==> src/rtl/aes_sbox_arbiter.sv <==
// Shares one 4-lane (32-bit) AES S-box between the state path (128-bit jobs,
// four beats each) and the key-expansion path (one 32-bit SubWord per grant).
// Key words win arbitration, but at most KEY_BURST of them (legal 1..3) are
// granted back-to-back while a state job is running.
//
// Handshake rule for every req/rsp pair: a transfer happens in a cycle where
// valid and ready are both high at the rising edge. A source holds valid and
// its data stable until that transfer. kw_req_ready is combinational on
// kw_req_valid, so the key requester must not make valid depend on ready.
//
// Byte order: byte 0 of each bus occupies its most significant eight bits,
// so beat b of a state job carries bytes 4b..4b+3 from the top of the word.
module aes_sbox_arbiter #(
  parameter int KEY_BURST = 1
) (
  input  logic         clk,
  input  logic         rst_n,
  input  logic         st_req_valid,
  output logic         st_req_ready,
  input  logic [127:0] st_req_data,
  output logic         st_rsp_valid,
  input  logic         st_rsp_ready,
  output logic [127:0] st_rsp_data,
  input  logic         kw_req_valid,
  output logic         kw_req_ready,
  input  logic [31:0]  kw_req_data,
  output logic         kw_rsp_valid,
  input  logic         kw_rsp_ready,
  output logic [31:0]  kw_rsp_data,
  output logic [31:0]  sbox_in,
  input  logic [31:0]  sbox_out,
  output logic         busy,
  output logic [1:0]   dbg_state
);

  typedef enum logic [1:0] {
    ST_IDLE = 2'd0,
    ST_RUN  = 2'd1,
    ST_DONE = 2'd2
  } st_state_t;

  localparam logic [1:0] KB = KEY_BURST[1:0];

  st_state_t    r_state;
  logic [1:0]   r_b;
  logic [1:0]   r_kcnt;
  logic [127:0] r_buf;
  logic [127:0] r_out;
  logic [31:0]  r_kw_data;
  logic         r_kw_valid;

  logic         w_key_limit;
  logic         w_key_grant;
  logic         w_st_grant;
  logic [31:0]  w_beat_word;

  // Key grant needs a free (or draining) response slot and no starvation cap.
  assign w_key_limit = (r_state == ST_RUN) && (r_kcnt == KB);
  assign w_key_grant = kw_req_valid && (!r_kw_valid || kw_rsp_ready) && !w_key_limit;
  assign w_st_grant  = (r_state == ST_RUN) && !w_key_grant;

  // Select the current beat's four bytes from the captured state.
  always_comb begin
    w_beat_word = r_buf[127:96];
    case (r_b)
      2'd0:    w_beat_word = r_buf[127:96];
      2'd1:    w_beat_word = r_buf[95:64];
      2'd2:    w_beat_word = r_buf[63:32];
      default: w_beat_word = r_buf[31:0];
    endcase
  end

  // Route the granted requester onto the shared S-box input; idle drives zero.
  always_comb begin
    sbox_in = '0;
    if (w_key_grant) begin
      sbox_in = kw_req_data;
    end else if (w_st_grant) begin
      sbox_in = w_beat_word;
    end
  end

  // State-job FSM: capture, four substitution beats, then hold the result.
  always_ff @(posedge clk or negedge rst_n) begin
    if (!rst_n) begin
      r_state <= ST_IDLE;
      r_b     <= '0;
      r_kcnt  <= '0;
      r_buf   <= '0;
      r_out   <= '0;
    end else begin
      case (r_state)
        ST_IDLE: begin
          if (st_req_valid) begin
            r_buf   <= st_req_data;
            r_b     <= '0;
            r_state <= ST_RUN;
          end
        end
        ST_RUN: begin
          if (w_st_grant) begin
            case (r_b)
              2'd0:    r_out[127:96] <= sbox_out;
              2'd1:    r_out[95:64]  <= sbox_out;
              2'd2:    r_out[63:32]  <= sbox_out;
              default: r_out[31:0]   <= sbox_out;
            endcase
            r_b <= r_b + 2'd1;
            if (r_b == 2'd3) begin
              r_state <= ST_DONE;
            end
          end
        end
        ST_DONE: begin
          if (st_rsp_ready) begin
            r_state <= ST_IDLE;
          end
        end
        default: r_state <= ST_IDLE;
      endcase

      // Consecutive key grants are only counted against a running state job.
      if ((r_state != ST_RUN) || w_st_grant) begin
        r_kcnt <= '0;
      end else if (w_key_grant) begin
        r_kcnt <= r_kcnt + 2'd1;
      end
    end
  end

  // Single-entry key response slot; a grant in the draining cycle refills it.
  always_ff @(posedge clk or negedge rst_n) begin
    if (!rst_n) begin
      r_kw_valid <= 1'b0;
      r_kw_data  <= '0;
    end else if (w_key_grant) begin
      r_kw_valid <= 1'b1;
      r_kw_data  <= sbox_out;
    end else if (kw_rsp_ready) begin
      r_kw_valid <= 1'b0;
    end
  end

  assign st_req_ready = (r_state == ST_IDLE);
  assign st_rsp_valid = (r_state == ST_DONE);
  assign st_rsp_data  = r_out;
  assign kw_req_ready = w_key_grant;
  assign kw_rsp_valid = r_kw_valid;
  assign kw_rsp_data  = r_kw_data;
  assign busy         = (r_state != ST_IDLE) || r_kw_valid;
  assign dbg_state    = r_state;

endmodule

==> config.mk <==
export PLATFORM = asap7
export DESIGN_NAME = aes_sbox_arbiter
export DESIGN_NICKNAME = d
export VERILOG_FILES = /design/src/rtl/aes_sbox_arbiter.sv
export SDC_FILE = /design/constraint.sdc
export NUM_CORES = 1
export LEC_CHECK = 0
export BUFFER_PORTS_ARGS = -buffer_cell BUFx2_ASAP7_75t_R
export CORE_ASPECT_RATIO = 1.2
export CORE_MARGIN = 0.5
export CORE_UTILIZATION = 54
export CORNER = BC
export DETAILED_ROUTE_END_ITERATION = 10
export PLACE_DENSITY = 0.81
export RECOVER_POWER = 50
export SYNTH_ARGS = -nofsm -noshare
export SYNTH_HDL_FRONTEND = slang
export SYNTH_SLANG_ARGS = --single-unit
==> constraint.sdc <==
# times in ps, capacitances in fF
create_clock -name clk -period 260 [get_ports clk]
set_input_delay 39 -clock clk [delete_from_list [all_inputs] [get_ports clk]]
set_output_delay 39 -clock clk [all_outputs]
set_load 5 [all_outputs]
# After elaboration in Yosys (flattened, before gate mapping)
# Cells that the tools add are included.
# totals
register_bits	295
input_bits	198
output_inout_bits	199
word_cells	63
# classes
n_addsub	2
eq_ne	11
n_mux	15
n_bitwise	1
n_reduce_logical	24
# op_table
cell	count
32-bit one-hot mux with 3 select lines	1
32-bit two-way mux	2
2-bit two-way mux	8
3-bit AND reduction	5
2-bit nonzero test	4
2-bit by 1-bit equality test with 1-bit output (second input constant)	3
2-bit equality test (second input constant)	3
2-bit by 1-bit != test with 1-bit output (second input constant)	3
2-bit one-hot mux with 3 select lines	1
2-bit by 1-bit adder with 2-bit output (second input constant)	2
1-bit logical AND	4
2-bit logical NOT	2
2-bit != test (second input constant)	2
2-bit one-hot mux with 2 select lines	1
4-bit AND reduction	1
1-bit logical NOT	3
1-bit logical OR	3
3-bit OR reduction	1
1-bit two-way mux	2
2-bit AND reduction	1
1-bit NOT	1

# Logic depth before layout (Yosys ltp)
# Gate-level depths: netlist of the first run.
# depth
ltp_word	8
ltp_mapped	8
mapped_depth_nobuf	6

# Least setup slack after synthesis of the first run
# No wires, ideal clock.
# synth_timing
path_type	reg2out
start	reg r_state[1] (netlist: dbg_state[1])
end	out sbox_in[22]
arrival_ps	198.4
required_ps	221.0
path_slack_ps	22.6
path_stages_with_launch	7
path_buffers	1
path_cell_list	DFFASRHQNx1 -> INVx3 -> OR4x2 -> NAND2x2 -> AND2x4 -> BUFx3 -> AO32x1
# synth_between
elab_chain_len	8
# synth_rtl
element	line_no	text
start: declaration	44	st_state_t r_state;
start signal: assignment	86	r_state <= ST_IDLE;
start signal: assignment	97	r_state <= ST_RUN;
start signal: assignment	110	r_state <= ST_DONE;
2-bit by 1-bit equality test with 1-bit output *	58, 60	
1-bit logical AND	58	assign w_key_limit = (r_state == ST_RUN) && (r_kcnt == KB);
1-bit logical NOT	59	assign w_key_grant = kw_req_valid && (!r_kw_valid || kw_rsp_ready) && !w_key_limit;
1-bit logical AND	59	
1-bit logical NOT	60	assign w_st_grant = (r_state == ST_RUN) && !w_key_grant;
1-bit logical AND	60	
32-bit two-way mux	78	end else if (w_st_grant) begin
32-bit two-way mux *	76	if (w_key_grant) begin
end: declaration	30	output logic [31:0] sbox_in,
# Every way passes the cells marked *; elsewhere a longest branch is shown, timed or not.

# Worst setup path after layout of the first run
# layout_timing
start	reg r_state[1] (netlist: dbg_state[1])
end	reg r_buf[13]
# layout_between
elab_chain_len	2
# layout_rtl
element	line_no	text
2-bit logical NOT	92	case (r_state)
2-bit AND reduction (no line)	--	
end signal: assignment	95	r_buf <= st_req_data;
end: declaration	47	logic [127:0] r_buf;
# Every way passes these cells.
# A chain may end at the register's enable or synchronous reset.

==> results of run 1 <==
==> worst max-delay path by stage <==
stage                 start              end  slack, ps
5_1_grt              r_b[0]      sbox_in[15]        -43
2_1_floorplan  dbg_state[1]      sbox_in[22]         23
4_1_cts              r_b[0]      sbox_in[11]        -33
3_3_place_gp   dbg_state[1]  st_rsp_data[20]         14
6_report       dbg_state[1]        r_buf[13]        -43
3_5_place_dp   dbg_state[1]  st_rsp_data[20]          7
==> layer usage <==
layer	track usage	up-vias	wire (um)
M2	0.349	9149	1580
M3	0.338	1785	2830
M1	-	6164	-
M4	0.0439	255	862
M5	0.0374	0	209
M7	0	-	0
M6	0	0	0
==> kinds of logic (layout without fill, tap and decap cells) <==
logic type      Yosys count  after routing  synth area share
compound gates          426            426             0.205
buf+inv                 303            998            0.0878
flops                   295            295             0.546
other cells               1            295          0.000213
simple gates            375            376             0.161
==> report_power, final <==
group	internal (mW)	leakage (nW)	switching, mW	total [mW]
clock network	0.767	6.82	0.598	1.36
registers	2.92	34.8	0.562	3.48
logic	2.48	93.3	2.97	5.45
total	6.17	135	4.13	10.3
==> cells in the mapped netlist (2+ instances only) <==
library cell,number
DFFASRHQNx1_ASAP7_75t_R,295
AO21x1_ASAP7_75t_R,199
INVx1_ASAP7_75t_R,198
NAND2x1_ASAP7_75t_R,132
OA21x2_ASAP7_75t_R,129
NOR2x1_ASAP7_75t_R,96
BUFx2_ASAP7_75t_R,69
AND3x1_ASAP7_75t_R,37
AND2x2_ASAP7_75t_R,35
OR3x1_ASAP7_75t_R,34
OR2x2_ASAP7_75t_R,33
AO32x1_ASAP7_75t_R,32
OA211x2_ASAP7_75t_R,32
OAI21x1_ASAP7_75t_R,32
BUFx3_ASAP7_75t_R,16
BUFx6f_ASAP7_75t_R,15
OR4x1_ASAP7_75t_R,3
BUFx12f_ASAP7_75t_R,2
INVx2_ASAP7_75t_R,2
==> worst min-delay path: cells and delay by family <==
kind | cells | cell delay [ps]
AND/OR/NAND/NOR | 1 | 11
AO/OA/AOI/OAI | 1 | 12
buffers and inverters | 2 | 25
==> registers in the layout (all words and copies together), names as in the netlist <==
name / count
r_buf: 128
st_rsp_data: 128
kw_rsp_data: 32
dbg_state: 2
r_b: 2
r_kcnt: 2
kw_rsp_valid: 1
==> placed cells by master (no fill, tap or decap), types with 2 or more instances in the layout <==
cell                     count
BUFx2_ASAP7_75t_R          682
DFFASRHQNx1_ASAP7_75t_R    295
TIEHIx1_ASAP7_75t_R        295
INVx1_ASAP7_75t_R          198
AO21x1_ASAP7_75t_R         196
NAND2x1_ASAP7_75t_R        131
OA21x2_ASAP7_75t_R         129
NOR2x1_ASAP7_75t_R          96
BUFx3_ASAP7_75t_R           48
AND3x1_ASAP7_75t_R          37
BUFx8_ASAP7_75t_R           37
AND2x2_ASAP7_75t_R          35
OR3x1_ASAP7_75t_R           34
OR2x2_ASAP7_75t_R           33
OAI21x1_ASAP7_75t_R         32
OA211x2_ASAP7_75t_R         32
AO32x1_ASAP7_75t_R          32
BUFx6f_ASAP7_75t_R          12
BUFx4_ASAP7_75t_R            6
AO21x2_ASAP7_75t_R           4
BUFx4f_ASAP7_75t_R           4
INVx3_ASAP7_75t_R            3
OR4x1_ASAP7_75t_R            3
BUFx12f_ASAP7_75t_R          3
NAND2x2_ASAP7_75t_R          2
BUFx24_ASAP7_75t_R           2
==> cell type report <==
class / count / area [um^2] / area share
Clock inverter: 2 / 0.146 / 0.000523
Tap cell: 156 / 4.55 / 0.0163
Clock buffer: 54 / 8.02 / 0.0288
Multi-Input combinational cell: 802 / 75.3 / 0.270
Inverter: 201 / 8.92 / 0.0320
Sequential cell: 295 / 112 / 0.401
Tie cell: 295 / 12.9 / 0.0463
Timing Repair Buffer: 741 / 57.1 / 0.205
==> metrics by stage <==
stage	utilization	setup slack (ps)	std cells	TNS [ps]
after detailed placement	0.662	6.93	2181	0
final	0.747	-42.7	2546	-2531
after floorplan	-	22.6	1694	0
after global placement	0.662	13.8	2181	0
after global routing	0.747	-42.5	2546	-3277
after CTS	0.748	-32.6	2544	-989
==> repair_timing <==
action	in CTS	in global routing
resized for setup	49	11
hold endpoints to repair	295	0
setup buffers	6	1
gates cloned	4	2
pin swaps	2	2
endpoints found under the setup margin	33	33
hold buffers	297	0
==> reports/results.env, run 1 <==
DIE-WIDTH_UM=18.8
TIMING.CRITICAL_PATH.FANOUT_MAX=65
AVGVIACOUNTPERCELL=6.82
TIMING.CRITICAL_PATH.CELLS='BUFx2 -> AND3x1 -> BUFx24 -> AND2x2 -> AO21x1'
FINAL_HOLD_VIOL_COUNT=0
SYNTH_CELL_TYPES=28
WORST_SETUP_PATH_END_KIND='flip-flop'
LAYOUT_MIN_CYCLE_TIME_PS=303
RUN_STATUS='complete, but fails checks'
ROWS=78
GRT_USAGE=0.157
VIA_COUNT=17400
SYNTHDOMINANTCELLAREASHARE=0.546
WORST_SETUP_PATH_START_KIND='flip-flop'
SETUP.REG_TO_REG.WORST_SLACK_PS=-43
GRT_START_MAX_NET_PINS=67
GRT_FIRST_PASS_WIRELENGTH_UM=8410
START_UTIL=0.549
SEQ_AREA_FRAC_SYNTH=0.546
MIN_TO='kw_rsp_data[21]'
SYNTH_TOP_CELLS_BY_AREA='DFFASRHQNx1_ASAP7_75t_R, AO21x1_ASAP7_75t_R, OA21x2_ASAP7_75t_R'
WORST_PATH_MAX_DELAY_CELL='AND3x1_ASAP7_75t_R'
FINALSETUPVIOLATIONS=131
SYNTH_AREA_UM2=205
PREVAILING_POST_SYNTH_REGISTER_CELL='DFFASRHQNx1_ASAP7_75t_R'
IO_BUFFER_COUNT=396
HOLD-PATH-CELL-COUNT=4
SYNTHESIS.INSTANCES=1400
GLOBALPLACE.CONGESTION=0.589
WORST_PATH_ARRIVAL_PS=358
UNREPAIRED_SETUP_ENDPOINTS_AFTER_GLOBAL_ROUTING='yes'
TIGHTEST_SLEW_PS=224
POWER.TOTAL_mW=10.3
WORST_HOLD_STARTPOINT='sbox_out[21]'
ANTENNADIODECOUNT=0
FP.COREAREA_UM2=373
TIMING.FMAX_MHz=3300
DETAIL-ROUTE-ANTENNA-NETS=0
DRIVE_ABOVE_1_SHARE=0.435
TIMING.HOLD.WORST.CLASS='in2reg'
TRITONCTS='built'
CLOCK_LATENCY_OF_THE_LATER_CLOCKED_REGISTER_IN_THE_WORST_SKEW_PAIR_PS=71
PLACEDINSTANCEAREA_UM2=247
WORST_SETUP_PATH_CATEGORY='reg2reg'
CLOCK-SKEW-FINAL_PS=4.45
MAX_TRANSITION_MARGIN=0.301
R2R-END='r_buf[13]'
POWER.STATIC_LEAKAGE_nW=135
WORST_SLACK_PS=-42.7
CTS_MAX_LEVEL=2
DR.FIRST_ITER.DRC_COUNT=516
GRT_OVERFLOW_TOTAL=0
REG_TO_REG_START='dbg_state[1]'
PIN_COUNT=397
CP_NUM_CELLS=5
DRC=0
LAYOUT_NET_COUNT=2568
DRV_SLEW=0
CLKTRANSATPATHREGS_PS=13
CTS.SINKS=295
CRITICAL_PATH.MAX_STAGE_DELAY_PS=102
SYNTH-SEQ-CELLS=295
FILLER_CELL_COUNT=1625
FLOORPLAN.DIE_AREA_UM2=420
ROUTEDWLPERCELL_UM=2.15
FINAL.HOLD.WORST_SLACK_PS=4.07
FF2FF_PATH_DEPTH=5
CTS_BUFFERS=34
CP_TOP_FAMILY='simple AND/OR/NAND/NOR gates'
CLOCKBUFFERDEPTH=3
POST_SYNTH.CELL_AREA_AVG_UM2=0.146
DIE_Y_UM=22.3
WORST-PATH-BUF-INV=2
VIOLATIONS='setup timing'
GRT_PASS1_VIAS=16300
MAX-VDD-IR-DROP_mV=12.3
SIGNED_AREA_CHANGE_FROM_THE_SYNTHESIZED_NETLIST_TO_THE_FINAL_LAYOUT_PCT=36.0
DP_HPWL_UM=3420
TRITONROUTE_PASS_1_ITERS=4
DETAIL_ROUTE.WIRELENGTH_UM=5480
YOSYS.AREA.TOP_TYPE='DFFASRHQNx1_ASAP7_75t_R'
POWER_PER_CELL_AREA_nW_PER_UM2=36900
FINAL_MIN_PERIOD_OVER_CLOCK_PERIOD=1.16
MAX_CAP_VIOL_COUNT=0
CLK_ROOT_BUFFER_CELL='BUFx4_ASAP7_75t_R'
WORST_EP_REQUIRED_TIME_PS=315
POSTSYNTH.ASYNCRESETSHARE=1.00
YS_WARN_COUNT=1
FINAL_CELL_AREA_UM2=279
No activity file was read; power rests on OpenSTA's default activity.
==> inputs of run 2 (changes only) <==
SKIP_CTS_REPAIR_TIMING = 1   (was default)
==> run 2 against run 1 <==
Net effect: the flow still finishes with violations (setup timing); sequential cell count unchanged; critical path depth increased by 2; first-iteration DRC count is 3.1% lower; clock power is essentially flat; via count is 0.41% higher; sequential share of layout area hardly changed; combinational power is essentially flat; utilization about the same; sequential power about the same; maximum frequency shrank 2.3%.
==> reports/results.env, run 2 (same netlist as run 1, synthesis figures left out) <==
GRT_PASS1_VIAS=14300  # was 16.3k
DRV_SLEW=0  # unchanged
POWER.STATIC_LEAKAGE_nW=135  # about the same
GLOBALPLACE.CONGESTION=0.589  # unchanged
GRT_FIRST_PASS_WIRELENGTH_UM=7360  # was 8410 um
SETUP.REG_TO_REG.WORST_SLACK_PS=1  # was -43 ps
IO_BUFFER_COUNT=396  # unchanged
FF2FF_PATH_DEPTH=7  # was 5
ANTENNADIODECOUNT=0  # unchanged
FP.COREAREA_UM2=373  # unchanged
DETAIL_ROUTE.WIRELENGTH_UM=5430  # was 5480 um
R2R-END='st_rsp_data[25]'  # was r_buf[13]
POWER.TOTAL_mW=10.3  # about the same
MOST_FREQUENT_CELLS_IN_THE_LAYOUT='BUFx2_ASAP7_75t_R, DFFASRHQNx1_ASAP7_75t_R, TIEHIx1_ASAP7_75t_R'  # unchanged
DRIVE_ABOVE_1_SHARE=0.435  # about the same
TIMING.CRITICAL_PATH.FROM='r_b[0]'  # was dbg_state[1]
TIMING.CRITICAL_PATH.TO='sbox_in[6]'  # was r_buf[13]
TIMING.CRITICAL_PATH.FANOUT_MAX=36  # was 65
PIN_COUNT=397  # unchanged
WORST_PATH_ARRIVAL_PS=271  # was 358 ps
WORST_SETUP_PATH_END_KIND='output pin'  # was flip-flop
CLK_ROOT_BUFFER_CELL='BUFx4_ASAP7_75t_R'  # unchanged
SIGNED_AREA_CHANGE_FROM_THE_SYNTHESIZED_NETLIST_TO_THE_FINAL_LAYOUT_PCT=36.1  # was 36.0%
WORST_EP_REQUIRED_TIME_PS=221  # was 315 ps
VIOLATIONS='setup timing'  # unchanged
FINAL_MIN_PERIOD_OVER_CLOCK_PERIOD=1.19  # was 1.16
GRT_START_MAX_NET_PINS=67  # unchanged
FINAL_HOLD_VIOL_COUNT=0  # unchanged
WORST_SLACK_PS=-49.7  # was -42.7 ps
TIMING.HOLD.WORST.CLASS='in2reg'  # unchanged
CTS_MAX_LEVEL=2  # unchanged
CTS_BUFFERS=34  # unchanged
WORST_SETUP_PATH_CATEGORY='reg2out'  # was reg2reg
LAYOUT_NET_COUNT=2569  # was 2568
DIE-WIDTH_UM=18.8  # unchanged
CLOCK_LATENCY_OF_THE_LATER_CLOCKED_REGISTER_IN_THE_WORST_SKEW_PAIR_PS=70  # was 71 ps
MAX-VDD-IR-DROP_mV=11.9  # was 12.3 mV
MAX_CAP_VIOL_COUNT=0  # unchanged
UNREPAIRED_SETUP_ENDPOINTS_AFTER_GLOBAL_ROUTING='yes'  # unchanged
SETUP_TOTAL_NEGATIVE_SLACK_PS=-1258  # was -2531 ps
DP_HPWL_UM=3420  # unchanged
TRITONCTS='built'  # unchanged
CTS.SINKS=295  # unchanged
FLOORPLAN.DIE_AREA_UM2=420  # unchanged
CLOCKBUFFERDEPTH=3  # unchanged
FINAL_COMMON_CELL='BUFx2_ASAP7_75t_R'  # unchanged
ROUTEDWLPERCELL_UM=2.13  # was 2.15 um
RUN_STATUS='complete, but fails checks'  # unchanged
GRT_USAGE=0.136  # was 0.157
DR.FIRST_ITER.DRC_COUNT=500  # was 516
PRECTSSETUPSLACK_PS=6.93  # unchanged
CLOCK-SKEW-FINAL_PS=4.10  # was 4.45 ps
VIA_COUNT=17400  # about the same
AVGVIACOUNTPERCELL=6.84  # was 6.82
FINALSETUPVIOLATIONS=33  # was 131
POWER_PER_CELL_AREA_nW_PER_UM2=36900  # about the same
LAYOUT_MIN_CYCLE_TIME_PS=310  # was 303 ps
DIE_Y_UM=22.3  # unchanged
WORST_SETUP_PATH_START_KIND='flip-flop'  # unchanged
DRC=0  # unchanged
TIGHTEST_SLEW_PS=221  # was 224 ps
DETAIL-ROUTE-ANTENNA-NETS=0  # unchanged
REG_TO_REG_START='dbg_state[1]'  # unchanged
GRT_OVERFLOW_TOTAL=0  # unchanged
START_UTIL=0.549  # unchanged
CLKTRANSATPATHREGS_PS=13  # about the same
ROWS=78  # unchanged
MAX_TRANSITION_MARGIN=0.309  # was 0.301
TRITONROUTE_PASS_1_ITERS=4  # unchanged
TIMING.FMAX_MHz=3230  # was 3300 MHz
==> run 2: cell type report <==
type                            count  area, um^2
Sequential cell                   295         112
Fill cell                        1658        94.1
Multi-Input combinational cell    804        75.7
Timing Repair Buffer              740        56.8
Tie cell                          295        12.9
Inverter                          201        8.88
Clock buffer                       54        8.02
Tap cell                          156        4.55
Clock inverter                      2       0.146
==> run 2: per-layer routing <==
metal	routed length, um	vias to the layer above	track usage
M5	186	0	0.0359
M1	-	6168	-
M6	0	0	0
M2	1600	9209	0.308
M3	2780	1814	0.281
M7	0	-	0
M4	859	233	0.0482
==> run 2: how the worst min path moves through the flow <==
stage | startpoint | endpoint | slack, ps | cells past startpoint
after floorplan | rst_n | dbg_state[0] | 22 | 0
after global placement | rst_n | st_rsp_data[103] | 41 | 1
after detailed placement | rst_n | st_rsp_data[102] | 41 | 1
after CTS | rst_n | st_rsp_data[102] | -33 | 1
after global routing | st_req_data[113] | r_buf[113] | 0.2 | 4
final | st_req_data[94] | r_buf[94] | 4 | 4
==> run 2: through the flow <==
stage                     cell area [um^2]  hold WS (ps)  utilization  std cells
after detailed placement               247          40.8        0.662       2181
after global routing                   279         0.206        0.748       2547
after global placement                 247          40.8        0.662       2181
after floorplan                        218          22.1            -       1694
final                                  279          4.19        0.748       2547
after CTS                              255         -32.8        0.684       2237
==> run 2: critical path, cell delays in order, from the launching register on <==
cell and delay, ps:
DFFASRHQNx1_ASAP7_75t_R 49, BUFx3_ASAP7_75t_R 20, BUFx12f_ASAP7_75t_R 14, NAND2x1_ASAP7_75t_R 21, OA211x2_ASAP7_75t_R 22, AO21x1_ASAP7_75t_R 14
AO32x1_ASAP7_75t_R 21, BUFx3_ASAP7_75t_R 18
==> run 2: power breakdown <==
group / switching, mW / total (mW) / internal, mW
combinational: 2.97 / 5.45 / 2.48
clock: 0.595 / 1.36 / 0.767
sequential: 0.559 / 3.48 / 2.92
==> inputs of run 3 (changes only) <==
--- a/config.mk
+++ b/config.mk
@@ -15,4 +15,5 @@
 export RECOVER_POWER = 50
 export SKIP_CTS_REPAIR_TIMING = 1
+export SLEW_MARGIN = 20
 export SYNTH_ARGS = -nofsm -noshare
 export SYNTH_HDL_FRONTEND = slang
==> constraint.sdc (replaced) <==
# times in ps, capacitances in fF
create_clock -name clk -period 260 [get_ports clk]
set_input_delay 26 -clock clk [delete_from_list [all_inputs] [get_ports clk]]
set_output_delay 26 -clock clk [all_outputs]
set_load 5 [all_outputs]
==> run 3 against run 2 <==
Net effect: the flow finishes with violations (hold timing, setup timing); hold slack worse by 25 ps; final area is 4.6% higher; die area stayed put; global-route usage hardly changed; critical path depth stayed put; sequential cell count stayed put; sequential share of layout area is 1.8 points lower; register-to-register slack hardly changed; utilization is 3.5 points higher; critical path type unchanged; largest power group unchanged.
==> reports/results.env, run 3 (same netlist as run 1, synthesis figures left out) <==
RUN_STATUS='complete, but fails checks'  # unchanged
VIOLATIONS='hold timing, setup timing'  # was setup timing
ROWS=78  # unchanged
FINAL_MIN_PERIOD_OVER_CLOCK_PERIOD=1.13  # was 1.19
AVGVIACOUNTPERCELL=6.84  # about the same
POWER_PER_CELL_AREA_nW_PER_UM2=37200  # was 36900 nW/um^2
MAX_TRANSITION_MARGIN=0.431  # was 0.309
SIGNED_AREA_CHANGE_FROM_THE_SYNTHESIZED_NETLIST_TO_THE_FINAL_LAYOUT_PCT=42.4  # was 36.1%
GRT_FIRST_PASS_WIRELENGTH_UM=7370  # was 7360 um
WORST_EP_REQUIRED_TIME_PS=234  # was 221 ps
FINAL_HOLD_VIOL_COUNT=15  # was 0
GLOBALPLACE.CONGESTION=0.583  # was 0.589
FINALSETUPVIOLATIONS=33  # unchanged
PRECTSSETUPSLACK_PS=24.1  # was 6.93 ps
CLOCK-SKEW-FINAL_PS=4.26  # was 4.10 ps
WORST_SETUP_PATH_END_KIND='output pin'  # unchanged
DRV_SLEW=0  # unchanged
CLK_ROOT_BUFFER_CELL='BUFx4_ASAP7_75t_R'  # unchanged
TRITONCTS='built'  # unchanged
LAYOUT_MIN_CYCLE_TIME_PS=294  # was 310 ps
VIA_COUNT=18600  # was 17.4k
TIGHTEST_SLEW_PS=182  # was 221 ps
MOST_FREQUENT_CELLS_IN_THE_LAYOUT='BUFx2_ASAP7_75t_R, DFFASRHQNx1_ASAP7_75t_R, TIEHIx1_ASAP7_75t_R'  # unchanged
POWER.STATIC_LEAKAGE_nW=143  # was 135 nW
DETAIL-ROUTE-ANTENNA-NETS=0  # unchanged
MAX_CAP_VIOL_COUNT=0  # unchanged
CLKTRANSATPATHREGS_PS=12  # was 13 ps
CLOCK_LATENCY_OF_THE_LATER_CLOCKED_REGISTER_IN_THE_WORST_SKEW_PAIR_PS=71  # was 70 ps
CTS_MAX_LEVEL=2  # unchanged
TIMING.FMAX_MHz=3400  # was 3230 MHz
ROUTEDWLPERCELL_UM=2.20  # was 2.13 um
TIMING.CRITICAL_PATH.FANOUT_MAX=15  # was 36
DP_HPWL_UM=3430  # was 3420 um
LAYOUT_NET_COUNT=2740  # was 2569
GRT_USAGE=0.136  # about the same
TIMING.HOLD.WORST.CLASS='in2reg'  # unchanged
POST-ROUTE-UTIL=0.782  # was 0.748
UNREPAIRED_SETUP_ENDPOINTS_AFTER_GLOBAL_ROUTING='yes'  # unchanged
CTS_BUFFERS=34  # unchanged
DR.FIRST_ITER.DRC_COUNT=591  # was 500
DRIVE_ABOVE_1_SHARE=0.473  # was 0.435
CTS.SINKS=295  # unchanged
FINAL.HOLD.WORST_SLACK_PS=-20.3  # was 4.19 ps
FP.COREAREA_UM2=373  # unchanged
GRT_OVERFLOW_TOTAL=0  # unchanged
WORST_SLACK_PS=-34.0  # was -49.7 ps
CLOCKBUFFERDEPTH=3  # unchanged
FLOORPLAN.DIE_AREA_UM2=420  # unchanged
START_UTIL=0.549  # unchanged
GRT_START_MAX_NET_PINS=55  # was 67
FINAL_CELL_AREA_UM2=292  # was 279 um^2
MAX-VDD-IR-DROP_mV=10.7  # was 11.9 mV
DETAIL_ROUTE.WIRELENGTH_UM=5980  # was 5430 um
WORST_PATH_ARRIVAL_PS=268  # was 271 ps
WORST_SETUP_PATH_START_KIND='flip-flop'  # unchanged
ANTENNADIODECOUNT=0  # unchanged
FINAL_COMMON_CELL='BUFx2_ASAP7_75t_R'  # unchanged
WORST_SETUP_PATH_CATEGORY='reg2out'  # unchanged
GRT_PASS1_VIAS=14400  # was 14.3k
DIE_Y_UM=22.3  # unchanged
DRC=0  # unchanged
PLACEDINSTANCEAREA_UM2=247  # about the same
TRITONROUTE_PASS_1_ITERS=5  # was 4
PIN_COUNT=397  # unchanged
DIE-WIDTH_UM=18.8  # unchanged
IO_BUFFER_COUNT=396  # unchanged
-- run 3: cell types whose count changed in the layout (fill, tap and decap cells not counted), moves of 2 or more --
| cell | delta |
|---|---|
| BUFx6f_ASAP7_75t_R | +5 |
| BUFx12f_ASAP7_75t_R | +2 |
| BUFx3_ASAP7_75t_R | -2 |
| INVx5_ASAP7_75t_R | +2 |
| BUFx4f_ASAP7_75t_R | +3 |
| BUFx2_ASAP7_75t_R | +162 |
| INVx3_ASAP7_75t_R | -2 |
-- run 3: cell type report --
class	instances	area (um^2)
clock buffers	53	8.11
clock inverters	1	0.102
fillers	1505	81.2
inverters	201	8.91
multi-input cells	803	75.6
flip-flops and latches	295	112
well taps	156	4.55
tie cells	295	12.9
repair buffers	912	69.9
-- run 3: worst paths after layout --
check                               start         endpoint  slack (ps)  cells past startpoint
max                                r_b[0]      sbox_in[21]         -34                      7
min                        st_req_data[5]         r_buf[5]         -20                      3
max reg2reg                  dbg_state[1]  st_rsp_data[94]           2                      7
min reg2reg                     r_buf[25]        r_buf[25]          48                      2
max in group asynchronous           rst_n        r_buf[12]         171                      4
min in group asynchronous           rst_n     dbg_state[0]          21                      4
-- run 3: layer usage --
| metal | wire [um] | track usage |
|---|---|---|
| M2 | 1680 | 0.312 |
| M3 | 3150 | 0.282 |
| M4 | 916 | 0.0470 |
| M5 | 226 | 0.0327 |
| M6 | 1 | 0 |
| M7 | 5 | 0 |
-- run 3: where the power goes --
group / leakage (nW) / switching [mW] / total (mW) / internal [mW]
clock network: 6.94 / 0.602 / 1.38 / 0.782
logic: 102 / 3.14 / 5.97 / 2.83
registers: 34.8 / 0.579 / 3.50 / 2.92
total: 143 / 4.32 / 10.9 / 6.53
-- run 3: per-stage QoR --
step	std cells	power, mW	setup TNS (ps)
after floorplan	1694	7.58	0
after global placement	2190	8.58	0
after detailed placement	2190	8.63	0
after CTS	2244	10.0	-1646
after global routing	2716	11.1	-1258
final	2716	10.9	-961
-- run 3: worst max-delay path, stage by stage, from the launching register on --
cell                     delay, ps
DFFASRHQNx1_ASAP7_75t_R         54
BUFx6f_ASAP7_75t_R              25
BUFx12f_ASAP7_75t_R             18
NAND2x1_ASAP7_75t_R              8
OA211x2_ASAP7_75t_R             27
AO21x1_ASAP7_75t_R              18
AO32x1_ASAP7_75t_R              24
BUFx3_ASAP7_75t_R               18
